### src/rtl/adc108s102_spi_ctrl.sv
// adc108s102_spi_ctrl: SPI master for the ADC108S102; one 16-SCLK frame per accepted start, result with a 1-cycle valid pulse.
// Latency: busy for 33*CLK_DIV+1+QUIET cycles; valid pulses 33*CLK_DIV+1 cycles after start is accepted.
// Backpressure: none; start is ignored (dropped, not queued) while busy. Option ADC_AVG4_EN: average 4 same-channel results.
module adc108s102_spi_ctrl #(
  parameter int CLK_DIV = 4,
  parameter int QUIET   = 8
) (
  input  logic       clk_sample,
  input  logic       rst_n,
  input  logic       start,
  input  logic [2:0] channel,
  output logic       busy,
  output logic       adc_cs_n,
  output logic       adc_sclk,
  output logic       adc_din,
  input  logic       adc_dout,
  output logic [9:0] data,
  output logic [2:0] data_ch,
  output logic       valid
);

  localparam int CNT_MAX = (CLK_DIV > QUIET) ? CLK_DIV : QUIET;
  localparam int CNT_W   = $clog2(CNT_MAX);

  typedef enum logic [2:0] {
    S_IDLE,
    S_SETUP,
    S_SHIFT,
    S_DONE,
    S_QUIET
  } state_t;

  state_t           state_q, state_d;
  logic [CNT_W-1:0] div_q, div_d;
  logic [3:0]       bit_q, bit_d;
  logic             phase_q, phase_d;   // SCLK level inside SHIFT: 0 = low half, 1 = high half
  logic [2:0]       cur_ch_q, cur_ch_d;
  logic [2:0]       prev_ch_q;
  logic [9:0]       shift_q;            // only frame bits 11..2 (D9..D0) are captured
  logic             sample;
  logic             finish;
  logic             cs_n_d, sclk_d, din_d;

`ifdef ADC_AVG4_EN
  logic [11:0] acc_q;
  logic [1:0]  avg_cnt_q;
  logic [2:0]  avg_ch_q;
  logic [11:0] avg_sum;
  assign avg_sum = acc_q + {2'b00, shift_q};
`endif

  // Control bit for frame position b: channel address sits in bits 13..11.
  function automatic logic din_bit(input logic [2:0] ch, input logic [3:0] b);
    case (b)
      4'd13:   din_bit = ch[2];
      4'd12:   din_bit = ch[1];
      4'd11:   din_bit = ch[0];
      default: din_bit = 1'b0;
    endcase
  endfunction

  // Next-state, counter and next-pin-value logic.
  always_comb begin
    state_d  = state_q;
    div_d    = div_q;
    bit_d    = bit_q;
    phase_d  = phase_q;
    cur_ch_d = cur_ch_q;
    sample   = 1'b0;
    finish   = 1'b0;
    case (state_q)
      S_IDLE: begin
        if (start) begin
          cur_ch_d = channel;
          div_d    = '0;
          state_d  = S_SETUP;
        end
      end
      S_SETUP: begin
        if (div_q == CNT_W'(CLK_DIV - 1)) begin
          div_d   = '0;
          bit_d   = 4'd15;
          phase_d = 1'b0;
          state_d = S_SHIFT;
        end else begin
          div_d = div_q + CNT_W'(1);
        end
      end
      S_SHIFT: begin
        if (div_q == CNT_W'(CLK_DIV - 1)) begin
          div_d = '0;
          if (!phase_q) begin
            // SCLK rises at this edge: capture DOUT if it carries a data bit.
            phase_d = 1'b1;
            sample  = (bit_q <= 4'd11) && (bit_q >= 4'd2);
          end else if (bit_q == 4'd0) begin
            state_d = S_DONE;
            finish  = 1'b1;
          end else begin
            phase_d = 1'b0;
            bit_d   = bit_q - 4'd1;
          end
        end else begin
          div_d = div_q + CNT_W'(1);
        end
      end
      S_DONE: begin
        div_d   = '0;
        state_d = S_QUIET;
      end
      S_QUIET: begin
        if (div_q == CNT_W'(QUIET - 1)) begin
          div_d   = '0;
          state_d = S_IDLE;
        end else begin
          div_d = div_q + CNT_W'(1);
        end
      end
      default: state_d = S_IDLE;
    endcase
    // Pins are registered from the next state so they are glitch-free off-chip.
    cs_n_d = !((state_d == S_SETUP) || (state_d == S_SHIFT));
    sclk_d = (state_d == S_SHIFT) ? phase_d : 1'b1;
    din_d  = (state_d == S_SHIFT) ? din_bit(cur_ch_d, bit_d) : 1'b0;
  end

  // FSM state and frame counters.
  always_ff @(posedge clk_sample or negedge rst_n) begin
    if (!rst_n) begin
      state_q  <= S_IDLE;
      div_q    <= '0;
      bit_q    <= '0;
      phase_q  <= 1'b0;
      cur_ch_q <= '0;
    end else begin
      state_q  <= state_d;
      div_q    <= div_d;
      bit_q    <= bit_d;
      phase_q  <= phase_d;
      cur_ch_q <= cur_ch_d;
    end
  end

  // Registered ADC pins and busy flag.
  always_ff @(posedge clk_sample or negedge rst_n) begin
    if (!rst_n) begin
      adc_cs_n <= 1'b1;
      adc_sclk <= 1'b1;
      adc_din  <= 1'b0;
      busy     <= 1'b0;
    end else begin
      adc_cs_n <= cs_n_d;
      adc_sclk <= sclk_d;
      adc_din  <= din_d;
      busy     <= (state_d != S_IDLE);
    end
  end

  // Capture DOUT and publish results; the ADC answers for the previous frame's channel.
  always_ff @(posedge clk_sample or negedge rst_n) begin
    if (!rst_n) begin
      shift_q   <= '0;
      prev_ch_q <= '0;
      data      <= '0;
      data_ch   <= '0;
      valid     <= 1'b0;
`ifdef ADC_AVG4_EN
      acc_q     <= '0;
      avg_cnt_q <= '0;
      avg_ch_q  <= '0;
`endif
    end else begin
      valid <= 1'b0;
      if (sample) begin
        shift_q <= {shift_q[8:0], adc_dout};
      end
      if (finish) begin
        prev_ch_q <= cur_ch_q;
`ifdef ADC_AVG4_EN
        if ((avg_cnt_q == 2'd0) || (prev_ch_q != avg_ch_q)) begin
          // New run: this result is the first of up to four.
          acc_q     <= {2'b00, shift_q};
          avg_cnt_q <= 2'd1;
          avg_ch_q  <= prev_ch_q;
        end else if (avg_cnt_q == 2'd3) begin
          valid     <= 1'b1;
          data      <= avg_sum[11:2];
          data_ch   <= prev_ch_q;
          acc_q     <= '0;
          avg_cnt_q <= 2'd0;
        end else begin
          acc_q     <= avg_sum;
          avg_cnt_q <= avg_cnt_q + 2'd1;
        end
`else
        valid   <= 1'b1;
        data    <= shift_q;
        data_ch <= prev_ch_q;
`endif
      end
    end
  end

endmodule

### config.mk
export PLATFORM = ihp-sg13g2
export DESIGN_NAME = adc108s102_spi_ctrl
export DESIGN_NICKNAME = d
export VERILOG_FILES = /design/src/rtl/adc108s102_spi_ctrl.sv
export SDC_FILE = /design/constraint.sdc
export NUM_CORES = 1
export LEC_CHECK = 0
export ABC_AREA = 1
export BUFFER_PORTS_ARGS = -buffer_cell sg13g2_buf_2
export CAP_MARGIN = 30
export CORE_AREA = 20 20 106 109
export CTS_BUF_LIST = sg13g2_buf_8
export DETAILED_ROUTE_END_ITERATION = 6
export DIE_AREA = 0 0 126 129
export PLACE_DENSITY = 0.84
export SYNTH_ARGS = -nofsm -noshare
export SYNTH_HDL_FRONTEND = slang
export SYNTH_SLANG_ARGS = --single-unit
### constraint.sdc
create_clock -name clk_sample -period 1 [get_ports clk_sample]
set_input_delay 0.05 -clock clk_sample [delete_from_list [all_inputs] [get_ports clk_sample]]
set_output_delay 0.05 -clock clk_sample [all_outputs]
set_load 0.01 [all_outputs]
* Word level (Yosys, flattened, before mapping)
Index checks and enable logic that the tools add are counted.
Word-level totals: logic and storage cells 72, bits of input ports 7, bits in registers 45
Cells by class: reductions and logical operators 9, multiplexer cells 33, order comparisons 2, eq/ne operators 12, add/sub/neg operators 2
Operators by type and width (count):
- $mux W3 | 11
- $mux W4 | 4
- $pmux W3 S5 | 1
- $mux W1 | 13
- $eq A3 B2 Y1 const B | 4
- $eq A4 B4 Y1 const B | 3
- $pmux W3 S4 | 1
- $pmux W4 S2 | 1
- $eq A3 B1 Y1 const B | 2
- $eq A3 B3 Y1 const B | 2
- $ge A4 B2 Y1 const B | 1
- $le A4 B4 Y1 const B | 1
- $logic_not A4 Y1 | 1
- $reduce_bool A4 Y1 | 1
- $sub A4 B1 Y4 const B | 1
- $add A3 B1 Y3 const B | 1
- $logic_not A3 Y1 | 1
- $pmux W1 S3 | 1
- $reduce_bool A3 Y1 | 1
- $ne A2 B2 Y1 const B | 1
- $pmux W1 S2 | 1
- $reduce_and A2 Y1 | 1
- $reduce_or A2 Y1 | 1
- $logic_and A1 B1 Y1 | 1
- 2 further kinds | 2

* Logic depth before layout (Yosys ltp)
Gate-level depths: netlist of the first run.
depth after elaboration 8, depth in mapped cells 11, gate-level depth less buffers 11

* Least setup slack after synthesis of the first run
Ideal clock, no wire load.
path type register -> register, start register state_q[1], end register data[0], setup time 126 ps, required time 874 ps, clock period less this slack 978 ps, cell stages (with the launch flop) 9, slack 22 ps, arrival 851 ps, path through dfrbpq_1 -> inv_1 -> nor3_2 -> nand2_2 -> nor2b_2 -> nand2_2 -> buf_8 -> buf_16 -> o21ai_1
Between the ends: word-level cells in the longest chain between the ends 2
RTL lines:
- start: declaration | line 33 | state_t state_q, state_d;
- start signal: assignment | line 136 | state_q <= state_d;
- $eq A3 B2 Y1 | line 71 | case (state_q)
- $mux W1 | line 71
- end signal: assignment | line 197 | data <= shift_q;
- end: declaration | line 17 | output logic [9:0] data,
Every way passes these cells. A chain may end at the register's enable or synchronous reset.

* Final worst setup path of the first run
start register phase_q, end register adc_sclk
Between the ends: word-level cells in the longest chain between the ends 5
RTL lines:
- start: declaration | line 36 | logic phase_q, phase_d;
- start signal: assignment | line 139 | phase_q <= phase_d;
- $mux W3 | line 92 | if (!phase_q) begin
- $mux W3 | line 90 | if (div_q == CNT_W'(CLK_DIV - 1)) begin
- $pmux W3 S5 | line 71
- named net state_d[0] | line 33
- $eq A3 B2 Y1 | line 123 | sclk_d = (state_d == S_SHIFT) ? phase_d : 1'b1;
- $mux W1 | line 123
- end signal: assignment | line 153 | adc_sclk <= sclk_d;
- end: declaration | line 14 | output logic adc_sclk,
The timed path passes the listed nets, and every way through them passes these cells.

==> results.toml, run 1 <==
[routing]
num_vias = 1955
ant_nets = 0
drt-vias-per-instance = 6.07
drt_iter0_markers = 128
firstDrtPassIters = 4
wirelength_um = 8740
drc = 0
routedWlPerCell_um = 27.1

[power]
irDropWorstVdd_mv = 6.77
finalPower_w = 0.00356
p_per_area_nw_per_um2 = 688
p_leak_nw = 173

[hold_path]
worstHoldEndpoint = "shift_q[0]"
worstHoldPathCells = 3
min_from = "adc_dout"
hold_class = "in2reg"

[floorplanning]
tapCellCount = 0
die_y_um = 129
row_count = 22
core_um2 = 7110
initial_core_util_pct = 53.1
ios = 25
die-area_um2 = 16300
die-width_um = 126

[sta]
setup_ws_ps = -220
skew_ps = 4.86
hold_ws_ps = 49.1
grt_setup_unrepaired = "yes"
layout_min_cycle_time_ps = 1220
maxSlewViolCount = 0
fmax_ghz = 0.820
finalSetupViolations = 38
final.period_utilization_pct = 122
relSlewSlack_pct = 90.2
tns_ps = -4950
hold_violations = 0
tightestPinTransition_ps = 246
drv_fanout = 0

[global_route]
grt_pass1_vias = 1779
grt_start_max_net_pins = 9
grt_first_pass_wirelength_um = 12000
antenna_found_initial = 0
gr-usage-all-layers_pct = 6.81
grt-ovfl-total = 0

[placed_design]
numPortBuffers = 24
hpwl_um = 4510
place.gp.congestion = 0.482
place_area_um2 = 4270

[synthesis]
synth.yosys.seq_area_share_pct = 58.5
synth_nets = 231
ys_types = 23
syn_avg_cell_area_um2 = 16.8
syn-cell-area_um2 = 3770
netlist_instances = 224
yosys_warnings = 1
synth-seq-cells = 45

[run]
cap_violations = 0

[setup_path]
r2r_start = "phase_q"
r2r-end = "adc_sclk"
cp_max_fo = 4
critPathArrivalTime_ps = 1260
crit_chain = "inv_2, nor2_2, nor2b_2, nand2_2, buf_8, nand3_1, buf_2, nor3_1"
setup.worst_path.class = "reg2reg"
endpoint_kind = "register"
regToRegSetupSlack_ps = -220
worstPathRequired_ps = 1040
slowest_stage = "dfrbpq_1"
ff2ff_path_depth = 8
start_kind = "register"
critPathMaxStageDelay_ps = 220

[clocking]
cts.sinks = 45
htreeDepth = 3
root_buffer = "buf_8"
insertion_delay_ps = 170
ctsHoldBuffers = 0
clk_pin_slew_worst_paths_ps = 30
cts_tree = "done"
max-clock-path-buffers = 2
numCtsBuffers = 9

[run_status]
violations = "negative setup slack"
status = "finished with violations"

[layout]
n_antenna_cell = 0
drive_gt1_share_pct = 39.8
syn2layout_area_growth_pct = 37.3
nNetsFinal = 328
postLayoutCoreUtil_pct = 72.9
fill_cells = 266
design_area_um2 = 5180
-- state kept, by name (all words and copies together) (netlist names) --
register,flops
bit_q,4
busy,1
shift_q,10
phase_q,1
state_q,3
data,10
cur_ch_q,3
data_ch,3
adc_cs_n,1
valid,1
div_q,3
adc_sclk,1
adc_din,1
prev_ch_q,3
-- per-layer routing --
layer / vias to the layer above / track usage [%] / routed length (um)
Metal5: - / 0 / 8
Metal3: 95 / 8.86 / 3220
Metal2: 907 / 18.6 / 4600
Metal1: 943 / - / -
Metal4: 10 / 1.44 / 913
-- repair_timing --
item | 4_1_cts | 5_1_grt
endpoints found under the setup margin | 28 | 39
pin swaps | 19 | 24
setup buffers | 16 | 9
resized for setup | 30 | 49
-- layout by cell type (no fill, tap or decap) --
cell and n:
a22oi_1 1, buf_2 32, dfrbpq_2 4, nor2b_1 1, nand3_1 7, mux2_2 4, nand4_1 1, nor2b_2 3
nand2_2 25, inv_1 28, mux2_1 1, a21oi_2 4, inv_4 1, buf_4 2, buf_16 4, nand3b_1 1
buf_8 25, nor3_1 1, nor2_1 12, dfrbpq_1 41, o21ai_1 24, nor3_2 4, inv_2 5, nor2_2 15
nand2b_1 1, a21oi_1 4, buf_1 37, nand2_1 34
-- power by group --
part | internal [W] | total, W | switching, W
sequential | 0.00239 | 0.00239 | 0.000000801
combinational | 0.0000174 | 0.0000486 | 0.0000311
clock | 0.000670 | 0.00113 | 0.000456
-- worst max-delay path, delay by kind of cell, from the launching register on --
kind | cells | cell delay, ps
buffers and inverters | 3 | 330
DFF | 1 | 220
and+or+nand+nor | 5 | 540
-- cells by family after synthesis --
logic type	share of synthesized area, %
simple gates	22.6
flops	58.5
buf+inv	8.33
compound gates	7.99
mux	2.60
-- per-stage QoR --
stage	instances	setup WS, ps
after floorplan	224	22.2
after global placement	285	-51.0
after detailed placement	285	-126
after CTS	313	-69.2
after global routing	322	-258
final	322	-220
-- final cells by class --
type / instances / area (um2) / area share, %
Clock buffer: 9 / 212 / 4.10
Clock inverter: 3 / 16.3 / 0.315
Inverter: 31 / 183 / 3.54
Multi-Input combinational cell: 143 / 1410 / 27.2
Sequential cell: 45 / 2210 / 42.7
Timing Repair Buffer: 91 / 1150 / 22.1
-- worst max path at each step --
| stage | start | depth (start not counted) | slack (ps) | end |
|---|---|---|---|---|
| 3_5_place_dp | state_q[1] | 10 | -130 | adc_din |
| 5_1_grt | phase_q | 9 | -260 | adc_din |
| 4_1_cts | state_q[1] | 8 | -70 | data[0] |
| 3_3_place_gp | state_q[1] | 9 | -50 | adc_din |
| 2_1_floorplan | state_q[1] | 8 | 20 | data[0] |
| 6_report | phase_q | 8 | -220 | adc_sclk |
-- synthesized netlist by cell type, drive strengths merged --
library cell  instances  share of area [%]
mux2                  5                2.6
inv                  31                4.5
nand2b                1               0.24
nand2                59                 12
a21oi                 8                1.9
nor2b                 4                1.2
nand4                 1               0.29
nor2                 27                5.5
buf                   5                3.8
a22oi                 1               0.29
o21ai                24                5.8
dfrbpq               45                 58
nand3b                1               0.34
nand3                 7                1.7
nor3                  5                1.6
No activity file was read; power rests on OpenSTA's default activity.
==> run 2, diff against run 1 <==
--- a/config.mk
+++ b/config.mk
@@ -8,11 +8,11 @@
 export ABC_AREA = 1
 export BUFFER_PORTS_ARGS = -buffer_cell sg13g2_buf_2
 export CAP_MARGIN = 30
-export CORE_AREA = 20 20 106 109
+export CORE_AREA = 20 20 113 116
 export CTS_BUF_LIST = sg13g2_buf_8
 export DETAILED_ROUTE_END_ITERATION = 6
-export DIE_AREA = 0 0 126 129
-export PLACE_DENSITY = 0.84
+export DIE_AREA = 0 0 133 136
+export PLACE_DENSITY = 0.74
 export SYNTH_ARGS = -nofsm -noshare
 export SYNTH_HDL_FRONTEND = slang
 export SYNTH_SLANG_ARGS = --single-unit
==> results.toml, run 2 (same netlist as run 1, synthesis figures left out) <==
[setup_path]
ff2ff_path_depth = 9
path_depth = 9
r2r-end = "adc_sclk"
r2r_start = "state_q[1]"
critPathArrivalTime_ps = 1180
endpoint_kind = "register"
regToRegSetupSlack_ps = -130
cp_top_family = "simple AND/OR/NAND/NOR gates"
slowest_stage = "dfrbpq_2"
cp_max_fo = 4
cp-startpoint = "state_q[1]"
crit_path_end = "adc_sclk"
crit_chain = "inv_1, nor3_2, nand2_2, nor2b_2, nand2_2, buf_8, nand3_1, buf_2, nor3_2"
cp_num_buf_inv = 3
critPathMaxStageDelay_ps = 210
worstPathRequired_ps = 1050
setup.worst_path.class = "reg2reg"
start_kind = "register"

[floorplanning]
ios = 25
die_y_um = 136
row_count = 24
die-area_um2 = 18100
initial_core_util_pct = 44.9
die-width_um = 133
tapCellCount = 0
core_um2 = 8400

[run_status]
status = "finished with violations"
violations = "negative setup slack"

[global_route]
grt-ovfl-total = 0
grt_pass1_vias = 1724
gr-usage-all-layers_pct = 5.32
antenna_found_initial = 0
grt_first_pass_wirelength_um = 10600
grt_start_max_net_pins = 9

[power]
seq_power_share_pct = 67.3
intPower_w = 0.00307
irDropWorstVdd_mv = 5.15
finalPower_w = 0.00354
p_clk_share_pct = 31.4
p_sw_share_pct = 13.4
power_frac_comb_pct = 1.3
power_switching_w = 0.000474
p_leak_nw = 256
p_per_area_nw_per_um2 = 736

[clocking]
max-clock-path-buffers = 2
cts_tree = "done"
htreeDepth = 3
insertion_delay_ps = 170
root_buffer = "buf_8"
cts.sinks = 45
clk_pin_slew_worst_paths_ps = 30
numCtsBuffers = 9
ctsHoldBuffers = 0

[layout]
drive_gt1_share_pct = 28.2
final_cell_mix = "buf_1 (49), nand2_1 (44), dfrbpq_1 (42)"
nNetsFinal = 329
reg.largest.list = "data x10, shift_q x10, bit_q x4"
syn2layout_area_growth_pct = 27.7
n_antenna_cell = 0
fill_cells = 452
postLayoutCoreUtil_pct = 57.3
layout.cells.most_common = "buf_1"
design_area_um2 = 4810

[sta]
skew_ps = 3.82
setup_ws_ps = -131
final.period_utilization_pct = 113
grt_setup_unrepaired = "yes"
maxSlewViolCount = 0
hold_violations = 0
finalSetupViolations = 35
fmax_ghz = 0.884
layout_min_cycle_time_ps = 1130
tightestPinTransition_ps = 237
drv_fanout = 0
relSlewSlack_pct = 90.6
tns_ps = -2830

[placed_design]
numPortBuffers = 24
place_area_um2 = 4320
place.gp.congestion = 0.478
hpwl_um = 4960

[routing]
drc = 0
firstDrtPassIters = 4
drt_iter0_markers = 102
num_vias = 1784
wirelength_um = 6770
drt-vias-per-instance = 5.52
routedWlPerCell_um = 21.0
ant_nets = 0

[hold_path]
hold_class = "in2reg"

[run]
cap_violations = 0
## run 2: cell types whose count changed in the layout (fill, tap and decap cells not counted), moves of 4 or more
cell     delta
nor2_1      +7
nand2_2    -10
buf_16      -4
inv_2       -4
buf_1      +12
inv_1       +5
nor2_2      -7
nand2_1    +10
buf_8       -9
## run 2: final cells by class
type	count	area [um2]	share of cell area [%]
flip-flops and latches	45	2210	45.9
multi-input cells	143	1330	27.6
repair buffers	92	875	18.2
clock buffers	9	212	4.41
inverters	31	171	3.54
clock inverters	3	16.3	0.339
## run 2: timing repair
item,CTS,global route
gates resized for setup,22,10
pin swaps,13,11
setup buffers,5,9
endpoints found under the setup margin,34,37
## run 2: stage by stage
step | hold WS (ps) | setup slack [ps] | std cells
finish | 60.8 | -131 | 323
global route | 62.3 | -179 | 323
CTS | 54.8 | -86.1 | 314
detailed placement | 238 | -163 | 297
global placement | 227 | -115 | 297
floorplan | 147 | 22.2 | 224
## run 2: worst min-delay path: cells and delay by family
| kind | cells | cell delay, ps |
|---|---|---|
| AOI/OAI and AO/OA | 1 | 30 |
| buffers and inverters | 1 | 60 |
| and+or+nand+nor | 1 | 60 |
## run 2: how the worst min path moves through the flow
stage / end / from / depth (start not counted) / slack, ps
after floorplan: adc_cs_n / rst_n / 0 / 150
after global placement: shift_q[0] / adc_dout / 3 / 230
after detailed placement: shift_q[0] / adc_dout / 3 / 240
after CTS: shift_q[0] / adc_dout / 3 / 50
after global routing: shift_q[0] / adc_dout / 3 / 60
final: shift_q[0] / adc_dout / 3 / 60
## run 2: power by group through the flow
| stage | clock [W] | combinational (W) | sequential [W] |
|---|---|---|---|
| after global routing | 0.00120 | 0.0000489 | 0.00238 |
| after CTS | 0.00114 | 0.0000459 | 0.00239 |
| after global placement | 0 | 0.0000441 | 0.00241 |
| after floorplan | 0 | 0.00000330 | 0.00241 |
| after detailed placement | 0 | 0.0000455 | 0.00241 |
| final | 0.00111 | 0.0000451 | 0.00239 |
## run 2: metal layers
metal	routed length [um]	global-route usage [%]
Metal5	0	0
Metal4	244	0
Metal3	2690	7.50
Metal2	3840	14.8
==> run 3, diff against run 2 <==
--- a/config.mk
+++ b/config.mk
@@ -7,12 +7,12 @@
 export LEC_CHECK = 0
 export ABC_AREA = 1
 export BUFFER_PORTS_ARGS = -buffer_cell sg13g2_buf_2
-export CAP_MARGIN = 30
+export CAP_MARGIN = 20
 export CORE_AREA = 20 20 113 116
 export CTS_BUF_LIST = sg13g2_buf_8
 export DETAILED_ROUTE_END_ITERATION = 6
 export DIE_AREA = 0 0 133 136
-export PLACE_DENSITY = 0.74
+export PLACE_DENSITY = 0.72
 export SYNTH_ARGS = -nofsm -noshare
 export SYNTH_HDL_FRONTEND = slang
 export SYNTH_SLANG_ARGS = --single-unit
==> constraint.sdc (replaced) <==
create_clock -name clk_sample -period 1.3 [get_ports clk_sample]
set_input_delay 0.065 -clock clk_sample [delete_from_list [all_inputs] [get_ports clk_sample]]
set_output_delay 0.065 -clock clk_sample [all_outputs]
set_load 0.01 [all_outputs]
==> results.toml, run 3 (same netlist as run 1, synthesis figures left out) <==
[sta]
fmax_ghz = 0.822
tightestPinTransition_ps = 230
drv_fanout = 0
skew_ps = 2.20
hold_violations = 0
layout_min_cycle_time_ps = 1220
finalSetupViolations = 0
relSlewSlack_pct = 90.8
final.period_utilization_pct = 93.6
maxSlewViolCount = 0

[setup_path]
start_kind = "register"
critPathArrivalTime_ps = 1270
endpoint_kind = "register"
setup.worst_path.class = "reg2reg"
cp_max_fo = 5
worstPathRequired_ps = 1350

[clocking]
max-clock-path-buffers = 2
ctsHoldBuffers = 0
root_buffer = "buf_8"
numCtsBuffers = 9
cts.sinks = 45
cts_tree = "done"
htreeDepth = 3
clk_pin_slew_worst_paths_ps = 30
insertion_delay_ps = 170

[layout]
fin_cells = 275
nNetsFinal = 281
postLayoutCoreUtil_pct = 50.5
drive_gt1_share_pct = 21.5
syn2layout_area_growth_pct = 12.5
layout.cells.most_common = "nand2_1"
reg.largest.list = "data x10, shift_q x10, bit_q x4"
n_antenna_cell = 0
final_cell_mix = "nand2_1 (53), dfrbpq_1 (45), inv_1 (33)"

[run]
cap_violations = 0

[placed_design]
place_inst = 260
place.gp.congestion = 0.475
hpwl_um = 4490
numPortBuffers = 24

[floorplanning]
initial_core_util_pct = 44.9
ios = 25
die_y_um = 136
tapCellCount = 0
die-area_um2 = 18100
row_count = 24
core_um2 = 8400
die-width_um = 133

[global_route]
grt_first_pass_wirelength_um = 9350
antenna_found_initial = 0
grt_start_max_net_pins = 9
grt-ovfl-total = 0
gr-usage-all-layers_pct = 4.73
grt_pass1_vias = 1584

[hold_path]
hold_class = "in2reg"

[routing]
drc = 0
routedWlPerCell_um = 21.1
ant_nets = 0
wirelength_um = 5790
drt-vias-per-instance = 5.73
num_vias = 1575
firstDrtPassIters = 4
drt_iter0_markers = 107

[power]
p_leak_nw = 286
finalPower_w = 0.00271
irDropWorstVdd_mv = 3.11
p_per_area_nw_per_um2 = 639

[run_status]
status = "completed"
-- run 3: cell types whose count changed in the layout (fill, tap and decap cells not counted), moves of 5 or more --
cell | previous run | this run
nand2_1 | 44 | 53
nor2_2 | 8 | 3
buf_1 | 49 | 12
nor2_1 | 19 | 24
buf_8 | 16 | 9
nand2_2 | 15 | 6
-- run 3: metal layers --
layer / global-route usage [%] / vias up / routed length (um)
Metal1: - / 842 / -
Metal2: 12.5 / 702 / 3150
Metal3: 7.19 / 31 / 2530
Metal4: 0 / 0 / 106
Metal5: 0 / - / 0
-- run 3: area by class of cell --
cell class                 instances  area [um2]
fill                             460        4160
sequential                        45        2200
multi-input combinational        143        1260
timing repair buffer              44         383
clock buffer                       9         212
inverter                          31         171
clock inverter                     3        16.3
-- run 3: stage by stage --
step / TNS, ps / setup slack, ps / area [um2] / hold WS [ps]
after global placement: 0 / 148 / 3990 / 247
after floorplan: 0 / 322 / 3770 / 162
after global routing: -3.67 / -3.67 / 4240 / 74.0
after detailed placement: 0 / 99.2 / 3990 / 250
final: 0 / 83.0 / 4240 / 75.5
after CTS: 0 / 89.9 / 4220 / 68.9
-- run 3: final timing paths --
kind | start | to | slack (ps) | depth (start not counted)
min in group asynchronous | rst_n | shift_q[9] | 120 | 1
setup reg to reg | div_q[1] | adc_din | 80 | 12
max in group asynchronous | rst_n | data_ch[2] | 780 | 3
hold reg to reg | data[8] | data[8] | 290 | 2
setup / recovery | div_q[1] | adc_din | 80 | 12
hold / removal | adc_dout | shift_q[0] | 80 | 3
-- run 3: power breakdown --
group	internal (W)	switching, W
registers	0.00183	0.000000719
logic	0.00000962	0.0000216
clock network	0.000515	0.000330
total	0.00236	0.000352
-- run 3: critical path: stages, from the launching register on --
cell and delay [ps]:
dfrbpq_1 210, nand2_2 80, nor2_2 80, buf_1 140, nand2_2 110, buf_1 110, nand2_1 40, nand2_1 60
nand2_1 50, nand2_1 50, nor2b_1 60, nor2_1 40, nor2_1 50
-- run 3: timing repair --
item	4_1_cts	5_1_grt
gates resized for setup	0	1
setup endpoints to repair	0	8
setup buffers	0	3
